$ cat config.mk
export PLATFORM = ihp-sg13g2
export DESIGN_NAME = ex_muldiv_unit
export DESIGN_NICKNAME = d
export VERILOG_FILES = /design/src/rtl/ex_muldiv_unit_pkg.sv /design/src/rtl/ex_muldiv_unit_muldiv_step.sv /design/src/rtl/ex_muldiv_unit.sv
export SDC_FILE = /design/constraint.sdc
export NUM_CORES = 1
export LEC_CHECK = 0
export CAP_MARGIN = 40
export CORE_MARGIN = 30
export CORE_UTILIZATION = 35
export CTS_CLUSTER_SIZE = 6
export DETAILED_ROUTE_END_ITERATION = 8
export DONT_BUFFER_PORTS = 1
export GPL_TIMING_DRIVEN = 0
export PLACE_DENSITY = 0.55
export SLEW_MARGIN = 20
export SYNTH_ARGS = -nofsm -noshare
export SYNTH_HDL_FRONTEND = slang
export SYNTH_HIERARCHICAL = 1
export SYNTH_SLANG_ARGS = --single-unit
$ cat constraint.sdc
create_clock -name clk -period 7.7 [get_ports clk]
set_input_delay 1.54 -clock clk [delete_from_list [all_inputs] [get_ports clk]]
set_output_delay 1.54 -clock clk [all_outputs]
set_load 0.01 [all_outputs]
$ cat src/rtl/ex_muldiv_unit_pkg.sv
// Shared opcodes, FSM encodings and constants for the execute-stage mul/div unit.
package ex_muldiv_unit_pkg;

    localparam int MD_OP_W = 3;

    typedef enum logic [MD_OP_W-1:0] {
        MD_NONE  = 3'd0,
        MD_MULT  = 3'd1,
        MD_MULTU = 3'd2,
        MD_DIV   = 3'd3,
        MD_DIVU  = 3'd4,
        MD_MTHI  = 3'd5,
        MD_MTLO  = 3'd6
    } md_op_e;

    typedef enum logic [1:0] {
        ST_IDLE = 2'd0,
        ST_CALC = 2'd1,
        ST_DONE = 2'd2
    } md_state_e;

    localparam logic [31:0] DIV_ZERO_QUOT = 32'hFFFF_FFFF;

    function automatic logic is_muldiv(input md_op_e op);
        return (op == MD_MULT) || (op == MD_MULTU) || (op == MD_DIV) || (op == MD_DIVU);
    endfunction

    // Magnitude of a two's-complement value; 0x80000000 maps to itself as an unsigned magnitude.
    function automatic logic [31:0] abs32(input logic [31:0] v, input logic is_signed);
        return (is_signed && v[31]) ? (~v + 32'd1) : v;
    endfunction

endpackage

$ cat src/rtl/ex_muldiv_unit_muldiv_step.sv
// One radix-2 iteration on the 64-bit working pair: shift-add for multiply,
// restoring shift-subtract for divide.
module ex_muldiv_unit_muldiv_step #(
    parameter int DATA_W = 32
) (
    input  logic                  is_div,
    input  logic [2*DATA_W-1:0]   acc,
    input  logic [DATA_W-1:0]     opb,
    output logic [2*DATA_W-1:0]   acc_next
);

    logic [DATA_W:0]   sum;
    logic [DATA_W:0]   rem_sh;
    logic [DATA_W-1:0] diff;

    always_comb begin
        acc_next = acc;
        sum      = '0;
        rem_sh   = '0;
        diff     = '0;
        if (!is_div) begin
            // acc = {partial product, remaining multiplier bits}; carry lands in the top bit
            sum      = {1'b0, acc[2*DATA_W-1:DATA_W]} + (acc[0] ? {1'b0, opb} : '0);
            acc_next = {sum, acc[DATA_W-1:1]};
        end else begin
            rem_sh = {acc[2*DATA_W-1:DATA_W], acc[DATA_W-1]};
            diff   = rem_sh[DATA_W-1:0] - opb;
            if (rem_sh >= {1'b0, opb})
                acc_next = {diff, acc[DATA_W-2:0], 1'b1};
            else
                acc_next = {rem_sh[DATA_W-1:0], acc[DATA_W-2:0], 1'b0};
        end
    end

endmodule

$ cat src/rtl/ex_muldiv_unit.sv
// Iterative multiply/divide unit owning HI/LO; stalls the pipeline while a mul/div runs.
//   state | meaning
//   IDLE  | waiting for a request; MTHI/MTLO serviced here
//   CALC  | one radix-2 step per cycle, count 0..ITERS-1
//   DONE  | result just committed to HI/LO, doneE high for this cycle
module ex_muldiv_unit
    import ex_muldiv_unit_pkg::*;
#(
    parameter int DATA_W = 32,
    parameter int ITERS  = 32
) (
    input  logic                clk,
    input  logic                rst,
    input  logic [MD_OP_W-1:0]  mdOpE,
    input  logic                startE,
    input  logic                flushE,
    input  logic [DATA_W-1:0]   SrcA,
    input  logic [DATA_W-1:0]   SrcB,
    output logic                stallE,
    output logic                doneE,
    output logic [DATA_W-1:0]   hiE,
    output logic [DATA_W-1:0]   loE
);

    localparam int CNT_W = $clog2(ITERS);
    localparam logic [CNT_W-1:0] LAST = CNT_W'(ITERS - 1);

    md_state_e           state;
    md_op_e              op;
    logic [CNT_W-1:0]    count;
    logic [2*DATA_W-1:0] acc, step_next, prod_fix;
    logic [DATA_W-1:0]   opb, hi_q, lo_q, q_fix, r_fix, abs_a, abs_b;
    logic                op_div, neg_q, neg_r, div_zero, done_q;
    logic                start_ok, start_md, op_signed, op_is_div;

    assign op        = md_op_e'(mdOpE);
    assign start_ok  = startE && !flushE && (state != ST_CALC);
    assign start_md  = start_ok && is_muldiv(op);
    assign op_signed = (op == MD_MULT) || (op == MD_DIV);
    assign op_is_div = (op == MD_DIV) || (op == MD_DIVU);
    assign abs_a     = abs32(SrcA, op_signed);
    assign abs_b     = abs32(SrcB, op_signed);

    assign stallE = start_md || (state == ST_CALC);
    assign doneE  = done_q;
    assign hiE    = hi_q;
    assign loE    = lo_q;

    ex_muldiv_unit_muldiv_step #(.DATA_W(DATA_W)) u_step (
        .is_div   (op_div),
        .acc      (acc),
        .opb      (opb),
        .acc_next (step_next)
    );

    // Sign correction applied to the final iteration's output as it is written to HI/LO
    assign prod_fix = neg_q ? (~step_next + 1'b1) : step_next;
    assign q_fix    = neg_q ? (~step_next[DATA_W-1:0] + 1'b1) : step_next[DATA_W-1:0];
    assign r_fix    = neg_r ? (~step_next[2*DATA_W-1:DATA_W] + 1'b1) : step_next[2*DATA_W-1:DATA_W];

    always_ff @(posedge clk) begin
        if (rst) begin
            state    <= ST_IDLE;
            count    <= '0;
            acc      <= '0;
            opb      <= '0;
            op_div   <= 1'b0;
            neg_q    <= 1'b0;
            neg_r    <= 1'b0;
            div_zero <= 1'b0;
            hi_q     <= '0;
            lo_q     <= '0;
            done_q   <= 1'b0;
        end else begin
            done_q <= 1'b0;
            case (state)
                ST_CALC: begin
                    if (flushE) begin
                        state <= ST_IDLE;
                    end else begin
                        acc   <= step_next;
                        count <= count + 1'b1;
                        if (count == LAST) begin
                            state  <= ST_DONE;
                            done_q <= 1'b1;
                            if (op_div) begin
                                hi_q <= r_fix;
                                lo_q <= div_zero ? DIV_ZERO_QUOT : q_fix;
                            end else begin
                                hi_q <= prod_fix[2*DATA_W-1:DATA_W];
                                lo_q <= prod_fix[DATA_W-1:0];
                            end
                        end
                    end
                end
                default: begin
                    state <= ST_IDLE;
                    if (start_md) begin
                        state    <= ST_CALC;
                        count    <= '0;
                        op_div   <= op_is_div;
                        neg_q    <= op_signed && (SrcA[DATA_W-1] ^ SrcB[DATA_W-1]);
                        neg_r    <= op_signed && SrcA[DATA_W-1];
                        div_zero <= (SrcB == '0);
                        // Divide shifts the dividend out of the low half; multiply shifts the multiplier
                        acc      <= op_is_div ? {{DATA_W{1'b0}}, abs_a} : {{DATA_W{1'b0}}, abs_b};
                        opb      <= op_is_div ? abs_b : abs_a;
                    end else if (start_ok && op == MD_MTHI) begin
                        hi_q <= SrcA;
                    end else if (start_ok && op == MD_MTLO) begin
                        lo_q <= SrcA;
                    end
                end
            endcase
        end
    end

endmodule

==> impl_metrics.yaml, run 1 <==
outcome:
  status: "complete, but fails checks"
  violations: "max-fanout violations"
timing:
  drv_fanout: 1
  slew_violations: 0
  whs_ps: 295
  finalCritPeriodShare: 0.746
  setup_tns_ps: 0
  skew_ps: 20.0
  fmax_mhz: 174
  rsz0062_at_grt: "false"
  worstMarginPinSlew_ps: 751
  maxSlewHeadroom: 0.700
  fin_crit_ps: 5740
  final_hold_viol_count: 0
  setup_viol: 0
run:
  maxCapViolations: 0
final_layout:
  drive_above_1_share: 0.0568
  num_antenna_cells: 0
  finalInstanceArea_um2: 36500
  utilization: 0.407
  finalNonFillerCells: 2960
  syn2layout_area_growth_pct: 15.4
  mostFrequentLayoutCell: "buf_1"
  most-common-layout-cells: "buf_1, nand2_1, o21ai_1"
  layout.nets: 3021
  fillers: 5868
drt:
  ant_nets: 0
  vias: 20543
  wirelength_um: 113000
  avgViaCountPerCell: 6.94
  drtIter0Drc: 1594
  drc: 0
  dr.pass1.iters: 5
  wl_per_cell_um: 38.3
synth:
  ys_seq_elements: 172
  synth.top_cell.area_share: 0.266
  syn_avg_cell_area_um2: 12.4
  yosysSeqAreaShare: 0.266
  synth_area_um2: 31600
  synth_cells: 2545
  synthTopCellsByArea: "dfrbpq_1, o21ai_1, a21oi_1"
  synth_warnings: 4
  synth_cell_types: 40
  synth_top_cell_by_area: "dfrbpq_1"
place:
  placed_cell_area_um2: 34200
  dp.cells: 2899
  gp_congestion: 0.559
  dp_hpwl_um: 95800
  port_buffers: 0
global_route:
  grt_start_max_net_pins: 17
  antenna_found_initial: 0
  grt.overflow.total: 0
  first_global_vias: 19625
  grt_pass1_wl_um: 160000
  grtUsageTotal: 0.110
setup_path:
  r2r-start: "acc[0]"
  cp_slowest_cell: "buf_1"
  critPathCaptureType: "register"
  critPathMaxStageDelay_ps: 350
  path_max_fanout: 8
  ff2ff_setup_slack_ps: 1960
  r2r_cells: 28
  worst-setup-path-type: "reg -> reg"
  cpMostUsedCell: "buf_1"
  cp.arrival_ps: 5890
  critPathLaunchType: "register"
  r2r_end: "hiE[26]"
  required_ps: 7850
min_path:
  min_path_type: "reg -> reg"
  min_to: "acc[38]"
  holdPathStages: 2
  min_from: "acc[38]"
floorplan:
  dieHeight_um: 361
  row_count: 79
  ios: 137
  initial_core_util: 0.353
  die-area_um2: 130000
  num_tap_cells: 0
  dieWidth_um: 361
  coreArea_um2: 89600
cts:
  cts_buffers: 49
  path_clk_slew_ps: 20
  clk_latency_ps: 310
  clock-sinks: 172
  clockBufferDepth: 3
  ctsResizeCount: 0
  hold_buffers: 0
  cts_tree: "built"
  postCtsSetupRepairBufs: 0
  root_buffer: "buf_16"
  htreeDepth: 5
power_and_ir_drop:
  pwr-share-seq: 0.411
  p_leak_nw: 3440
  p_int_mw: 2.33
  netSwitchingFraction: 0.237
  combPwrFrac: 0.163
  clock_power_share: 0.426
  peakVddDrop_mv: 2.71
  switchingPower_uw: 725
  powerDensity_nw_per_um2: 84.0
-- state kept, by name, indices dropped and copies added (netlist names) --
name and flops:
div_zero 1, acc 64, neg_q 1, hiE 32, neg_r 1, loE 32, op_div 1, opb 32
doneE 1, state 2, count 5
-- worst max path at each step --
stage / startpoint / endpoint / depth (start not counted)
3_5_place_dp: acc[0] / hiE[30] / 28
6_report: acc[0] / hiE[26] / 28
2_1_floorplan: mdOpE[0] / stallE / 6
5_1_grt: acc[0] / hiE[26] / 28
4_1_cts: acc[0] / hiE[30] / 28
3_3_place_gp: acc[0] / hiE[30] / 21
-- cell usage after synthesis (all sizes together) --
master	count
and3	16
nand3b	10
nand2b	59
or2	29
xnor2	133
mux2	48
buf	261
and2	40
nor2b	38
o21ai	266
or3	16
a21o	45
a22oi	52
inv	105
xor2	64
tiehi	1
a221oi	95
nand2	270
nand3	140
and4	4
a21oi	252
nor2	204
or4	12
nor4	46
dfrbpq	172
nand4	33
nor3	134
-- worst max-delay path, delay by kind of cell (launching register included) --
kind                   cells  cell delay [ps]
AO/OA/AOI/OAI              4              470
buffers and inverters     17             3520
AND/OR/NAND/NOR            5             1110
flip-flops                 1              190
XOR/XNOR                   2              300
-- power by group through the flow --
stage | Combinational, mW | Sequential (mW) | Clock [mW]
3_3_place_gp | 0.455 | 1.27 | 0
4_1_cts | 0.485 | 1.26 | 1.31
5_1_grt | 0.539 | 1.26 | 1.35
6_report | 0.500 | 1.26 | 1.31
3_5_place_dp | 0.482 | 1.27 | 0
2_1_floorplan | 0.327 | 1.26 | 0
-- final cells by class --
type                       instances  area, um^2  share of cell area
clock buffer                      49        2220              0.0609
buffer                           261        2320              0.0636
timing repair buffer             183        1330              0.0364
clock inverter                    12        65.3             0.00179
inverter                         105         579              0.0159
tie                              172        1250              0.0342
sequential                       172        8430               0.231
multi-input combinational       2006       20300               0.556
-- metal layers --
layer   vias up  wire, um  global-route usage  share of wire
Metal4       52     10600              0.0148          0.094
Metal5        -       704             0.00142         0.0062
Metal3     1132     54000               0.189           0.48
Metal2     9682     48100               0.241           0.42
Metal1     9677         -                   -              -
-- per-stage QoR --
step / total power [mW] / setup WS (ps)
2_1_floorplan: 1.58 / 3900
3_3_place_gp: 1.72 / 2840
3_5_place_dp: 1.75 / 2050
4_1_cts: 3.05 / 2010
5_1_grt: 3.15 / 1610
6_report: 3.06 / 1960
-- cells by family (layout without fill, tap and decap cells) --
family,count (synthesis),after routing,share of synthesized area
AO/OA/AOI/OAI,710,710,0.229
XOR/XNOR,197,197,0.0904
buffers and inverters,366,610,0.0917
flip-flops,172,172,0.266
multiplexers,48,48,0.0275
other,1,172,0.000230
AND/OR/NAND/NOR,1051,1051,0.294
Note: power is estimated with default switching activity, not from simulation.
==> run 2: changes to the inputs <==
--- a/config.mk
+++ b/config.mk
@@ -12,7 +12,7 @@
 export DETAILED_ROUTE_END_ITERATION = 8
 export DONT_BUFFER_PORTS = 1
 export GPL_TIMING_DRIVEN = 0
-export PLACE_DENSITY = 0.55
+export PLACE_DENSITY = 0.57
 export SLEW_MARGIN = 20
 export SYNTH_ARGS = -nofsm -noshare
 export SYNTH_HDL_FRONTEND = slang
==> constraint.sdc (replaced) <==
create_clock -name clk -period 4.9 [get_ports clk]
set_input_delay 0.98 -clock clk [delete_from_list [all_inputs] [get_ports clk]]
set_output_delay 0.98 -clock clk [all_outputs]
set_load 0.01 [all_outputs]
==> impl_metrics.yaml, run 2 (synthesized netlist as in run 1, its figures left out) <==
drt:
  avgViaCountPerCell: 6.99
  ant_nets: 0
  wl_per_cell_um: 37.9
  drc: 0
  dr.pass1.iters: 5
  vias: 20862
  drtIter0Drc: 1789
  wirelength_um: 113000
power_and_ir_drop:
  pwr-share-seq: 0.408
  power_mw: 4.84
  netSwitchingFraction: 0.239
  switchingPower_mw: 1.15
  combPwrFrac: 0.166
  peakVddDrop_mv: 4.51
  powerDensity_nw_per_um2: 131
  p_leak_nw: 3440
  clock_power_share: 0.425
  p_int_mw: 3.68
setup_path:
  cp.buffers_inverters: 10
  cp.depth: 30
  critPathLaunchType: "register"
  required_ps: 5080
  path_delay_family: "buffers and inverters"
  critPathMaxStageDelay_ps: 260
  path_max_fanout: 8
  cp.arrival_ps: 4810
  r2r-start: "acc[46]"
  worst-setup-path-type: "reg -> reg"
  r2r_cells: 30
  cp_slowest_cell: "nor4_2"
  critPathCaptureType: "register"
  ff2ff_setup_slack_ps: 270
  r2r_end: "hiE[30]"
  cpMostUsedCell: "buf_4"
final_layout:
  num_antenna_cells: 0
  drive_above_1_share: 0.0653
  layout.nets: 3045
  most-common-layout-cells: "buf_1, nand2_1, o21ai_1"
  mostFrequentLayoutCell: "buf_1"
  regMostFlops: "acc"
  largest_reg_flops: 64
  utilization: 0.411
  syn2layout_area_growth_pct: 16.4
global_route:
  grt.overflow.total: 0
  grt_start_max_net_pins: 17
  antenna_found_initial: 0
  first_global_vias: 19662
  grtUsageTotal: 0.109
  grt_pass1_wl_um: 160000
cts:
  cts_buffers: 49
  clock-sinks: 172
  path_clk_slew_ps: 20
  clk_latency_ps: 300
  root_buffer: "buf_16"
  clockBufferDepth: 3
  cts_tree: "built"
  htreeDepth: 5
timing:
  final_hold_viol_count: 0
  final.setup.worst_slack_ps: 272
  whs_ps: 291
  maxSlewHeadroom: 0.762
  fmax_mhz: 216
  fin_crit_ps: 4630
  drv_fanout: 1
  setup_tns_ps: 0
  setup_viol: 0
  skew_ps: 8.54
  finalCritPeriodShare: 0.944
  worstMarginPinSlew_ps: 596
  slew_violations: 0
floorplan:
  dieWidth_um: 361
  initial_core_util: 0.353
  ios: 137
  row_count: 79
  dieHeight_um: 361
  die-area_um2: 130000
  num_tap_cells: 0
  coreArea_um2: 89600
place:
  dp_hpwl_um: 95100
  port_buffers: 0
  place_ws_ps: -908
  gp_congestion: 0.558
outcome:
  status: "complete, but fails checks"
  violations: "max-fanout violations"
min_path:
  min_from: "acc[43]"
  holdPathStages: 2
  min_to: "acc[43]"
  min_path_type: "reg -> reg"
run:
  maxCapViolations: 0
-- run 2: area by class of cell --
cell class              instances  area (um^2)
plain buffers                 261         2330
clock buffers                  49         2220
clock inverters                12         65.3
fillers                      5807        52800
inverters                     105          579
multi-input cells            2006        20300
flip-flops and latches        172         8430
tie cells                     172         1250
repair buffers                207         1590
-- run 2: power by group through the flow --
| stage | logic [mW] | registers, mW | clock network, mW |
|---|---|---|---|
| 6_report | 0.804 | 1.98 | 2.06 |
| 5_1_grt | 0.865 | 1.98 | 2.11 |
| 4_1_cts | 0.765 | 1.98 | 2.05 |
| 3_5_place_dp | 0.758 | 1.99 | 0 |
| 3_3_place_gp | 0.712 | 1.99 | 0 |
| 2_1_floorplan | 0.513 | 1.98 | 0 |
-- run 2: worst min-delay path: cells and delay by family, from the launching register on --
kind,cells,cell delay [ps]
compound gates,1,50
simple gates,1,30
flops,1,170
-- run 2: stage by stage --
stage / area (um^2) / std cells
after floorplan: 32900 / 2716
after global placement: 32900 / 2716
after detailed placement: 34200 / 2899
after CTS: 36500 / 2962
after global routing: 36800 / 2984
final: 36800 / 2984
-- run 2: worst max path at each step --
stage	endpoint	slack, ps	startpoint
after detailed placement	hiE[27]	-910	acc[0]
after global routing	hiE[27]	-40	acc[46]
final	hiE[30]	270	acc[46]
after global placement	hiE[27]	80	acc[0]
after CTS	hiE[22]	20	opb[14]
after floorplan	hiE[6]	1380	acc[32]
-- run 2: metal layers --
metal   up-vias  wire length (um)  track usage
Metal1     9727                 -            -
Metal2     9841             48200        0.242
Metal3     1237             53900        0.191
Metal4       57             10400       0.0102
Metal5        -               429            0
-- run 2: repair_timing --
action	4_1_cts	5_1_grt
hold buffers	0	0
endpoints found under the setup margin	49	30
setup buffers	2	22
endpoints found under the hold margin	0	0
pin swaps	1	12
gates resized for setup	11	16
==> run 3: changes to the inputs <==
--- a/config.mk
+++ b/config.mk
@@ -8,6 +8,7 @@
 export CAP_MARGIN = 40
 export CORE_MARGIN = 30
 export CORE_UTILIZATION = 35
+export CTS_BUF_LIST = sg13g2_buf_8
 export CTS_CLUSTER_SIZE = 6
 export DETAILED_ROUTE_END_ITERATION = 8
 export DONT_BUFFER_PORTS = 1
@@ -16,5 +17,4 @@
 export SLEW_MARGIN = 20
 export SYNTH_ARGS = -nofsm -noshare
 export SYNTH_HDL_FRONTEND = slang
-export SYNTH_HIERARCHICAL = 1
 export SYNTH_SLANG_ARGS = --single-unit
==> impl_metrics.yaml, run 3 <==
setup_path:
  cp-startpoint: "op_div"
  critPathLaunchType: "register"
  ff2ff_setup_slack_ps: 240
  critPathCaptureType: "register"
  r2r_end: "loE[25]"
  required_ps: 5110
  r2r_cells: 27
  cp.arrival_ps: 4870
  r2r-start: "op_div"
  worst-setup-path-type: "reg -> reg"
  crit_path_end: "loE[25]"
  path_max_fanout: 8
global_route:
  grt_pass1_wl_um: 180000
  antenna_found_initial: 0
  grt_start_max_net_pins: 17
  grtUsageTotal: 0.120
  first_global_vias: 21662
  grt.overflow.total: 0
drt:
  avgViaCountPerCell: 6.91
  drc: 0
  wirelength_um: 131000
  ant_nets: 0
  dr.pass1.iters: 7
  drtIter0Drc: 2049
  vias: 22788
  wl_per_cell_um: 39.6
synth:
  synth_top_cell_by_area: "dfrbpq_1"
  synth_comb_area_leader: "simple AND/OR/NAND/NOR gates"
  synthMostInstantiatedCell: "nand2_1"
  synth_area_um2: 34500
  muxShareOfSynthArea: 0.0373
  yosys-top-cells-count: "nand2_1, a21oi_1, buf_1"
  syn_avg_cell_area_um2: 12.0
  ys_seq_elements: 172
  yosys.area_share.simple: 0.314
  synth_compound_area_frac: 0.207
  synth.top_cell.area_share: 0.244
  synth_cell_types: 39
  synth_flop_cell: "dfrbpq_1"
  synth_warnings: 1
  synthTopCellsByArea: "dfrbpq_1, a21oi_1, nand2_1"
  yosysSeqAreaShare: 0.244
  synth_cells: 2871
  synth_xor_area_frac: 0.0799
floorplan:
  coreArea_um2: 98300
  die-area_um2: 140000
  initial_core_util: 0.351
  dieHeight_um: 374
  num_tap_cells: 0
  dieWidth_um: 374
  ios: 137
  row_count: 83
timing:
  fin_crit_ps: 4660
  final.setup.worst_slack_ps: 236
  whs_ps: 321
  final_hold_viol_count: 0
  finalCritPeriodShare: 0.952
  drv_fanout: 1
  setup_viol: 0
  fmax_mhz: 214
  rsz0062_at_grt: "false"
  maxSlewHeadroom: 0.743
  skew_ps: 13.7
  slew_violations: 0
  worstMarginPinSlew_ps: 645
final_layout:
  mostFrequentLayoutCell: "buf_1"
  most-common-layout-cells: "buf_1, nand2_1, a21oi_1"
  layout.nets: 3360
  finalInstanceArea_um2: 38500
  regMostFlops: "acc"
  num_antenna_cells: 0
  largest_reg_flops: 64
  drive_above_1_share: 0.0637
  syn2layout_area_growth_pct: 11.4
cts:
  cts_buffers: 49
  clock-sinks: 172
  clk_latency_ps: 360
  root_buffer: "buf_8"
  cts_tree: "built"
  postCtsSetupRepairBufs: 0
  htreeDepth: 5
  hold_buffers: 0
  path_clk_slew_ps: 30
  clockBufferDepth: 3
power_and_ir_drop:
  pwr-share-seq: 0.471
  switchingPower_mw: 1.19
  p_leak_nw: 3840
  powerDensity_nw_per_um2: 110
  clock_power_share: 0.296
  p_int_mw: 3.05
  peakVddDrop_mv: 8.20
  combPwrFrac: 0.233
  netSwitchingFraction: 0.280
min_path:
  min_path_type: "reg -> reg"
  holdPathStages: 2
place:
  gp_congestion: 0.595
  port_buffers: 0
  dp_hpwl_um: 110000
  place_ws_ps: -1220
  placed_cell_area_um2: 37200
outcome:
  violations: "max-fanout violations"
  status: "complete, but fails checks"
run:
  maxCapViolations: 0
-- run 3: cell count changes in the layout (fill, tap and decap cells not counted), moves of 34 or more --
cell     previous run  this run
nor2_1            202       245
nand2_1           268       328
buf_8              13        59
buf_1             366       451
a21oi_1           246       280
o21ai_1           266       214
buf_16             49         0
-- run 3: cell type report --
cell class	instances	area, um^2
fillers	6605	59900
multi-input cells	2190	22100
flip-flops and latches	172	8430
plain buffers	395	3420
repair buffers	196	1470
tie cells	172	1250
clock buffers	49	1160
inverters	113	619
clock inverters	12	65.3
-- run 3: routing by layer --
metal,global-route usage,wire length [um],up-vias
Metal2,0.268,56800,10841
Metal3,0.199,60100,1275
Metal4,0.0179,13000,52
Metal1,-,-,10620
Metal5,0.00132,720,-
-- run 3: kinds of logic after synthesis --
family,after synthesis
AND/OR/NAND/NOR,1231
AO/OA/AOI/OAI,698
buffers and inverters,508
XOR/XNOR,190
flip-flops,172
multiplexers,71
other,1
-- run 3: worst min path at each step --
stage | start | to | slack [ps]
2_1_floorplan | neg_r | neg_r | 290
6_report | acc[8] | acc[8] | 320
3_3_place_gp | div_zero | div_zero | 320
3_5_place_dp | div_zero | div_zero | 310
5_1_grt | acc[8] | acc[8] | 340
4_1_cts | div_zero | div_zero | 320
-- run 3: critical path, stage by stage (launching register included) --
cell      delay, ps
dfrbpq_1        170
buf_2            70
buf_2           140
buf_2           130
buf_2           200
buf_2           150
buf_2           190
buf_2           180
buf_2           170
buf_2           150
buf_2           180
buf_2           170
buf_4           180
buf_1           160
buf_2           200
buf_2           130
buf_2           170
buf_2           140
buf_2           200
buf_2           180
buf_4           190
buf_2           170
buf_4           210
mux2_1          230
xor2_1          120
nor2_1           70
a21oi_1          60
a221oi_1        150
-- run 3: power by group through the flow --
stage               clock [mW]  sequential [mW]  combinational (mW)
floorplan                    0             2.00               0.626
finish                    1.25             2.00               0.990
CTS                       1.26             2.00               0.959
global route              1.32             2.00                1.06
detailed placement           0             2.02               0.953
global placement             0             2.02               0.905
-- run 3: per-stage QoR --
step                cells  TNS, ps   util  total power, mW
floorplan            3042        0      -             2.63
global placement     3042        0  0.364             2.92
detailed placement   3238   -31390  0.378             2.97
CTS                  3299        0  0.391             4.22
global route         3299        0  0.391             4.39
finish               3299        0  0.391             4.24
-- run 3: timing repair --
item | CTS | global route
resized for setup | 13 | 7
pin swaps | 0 | 0
endpoints found under the setup margin | 55 | 18
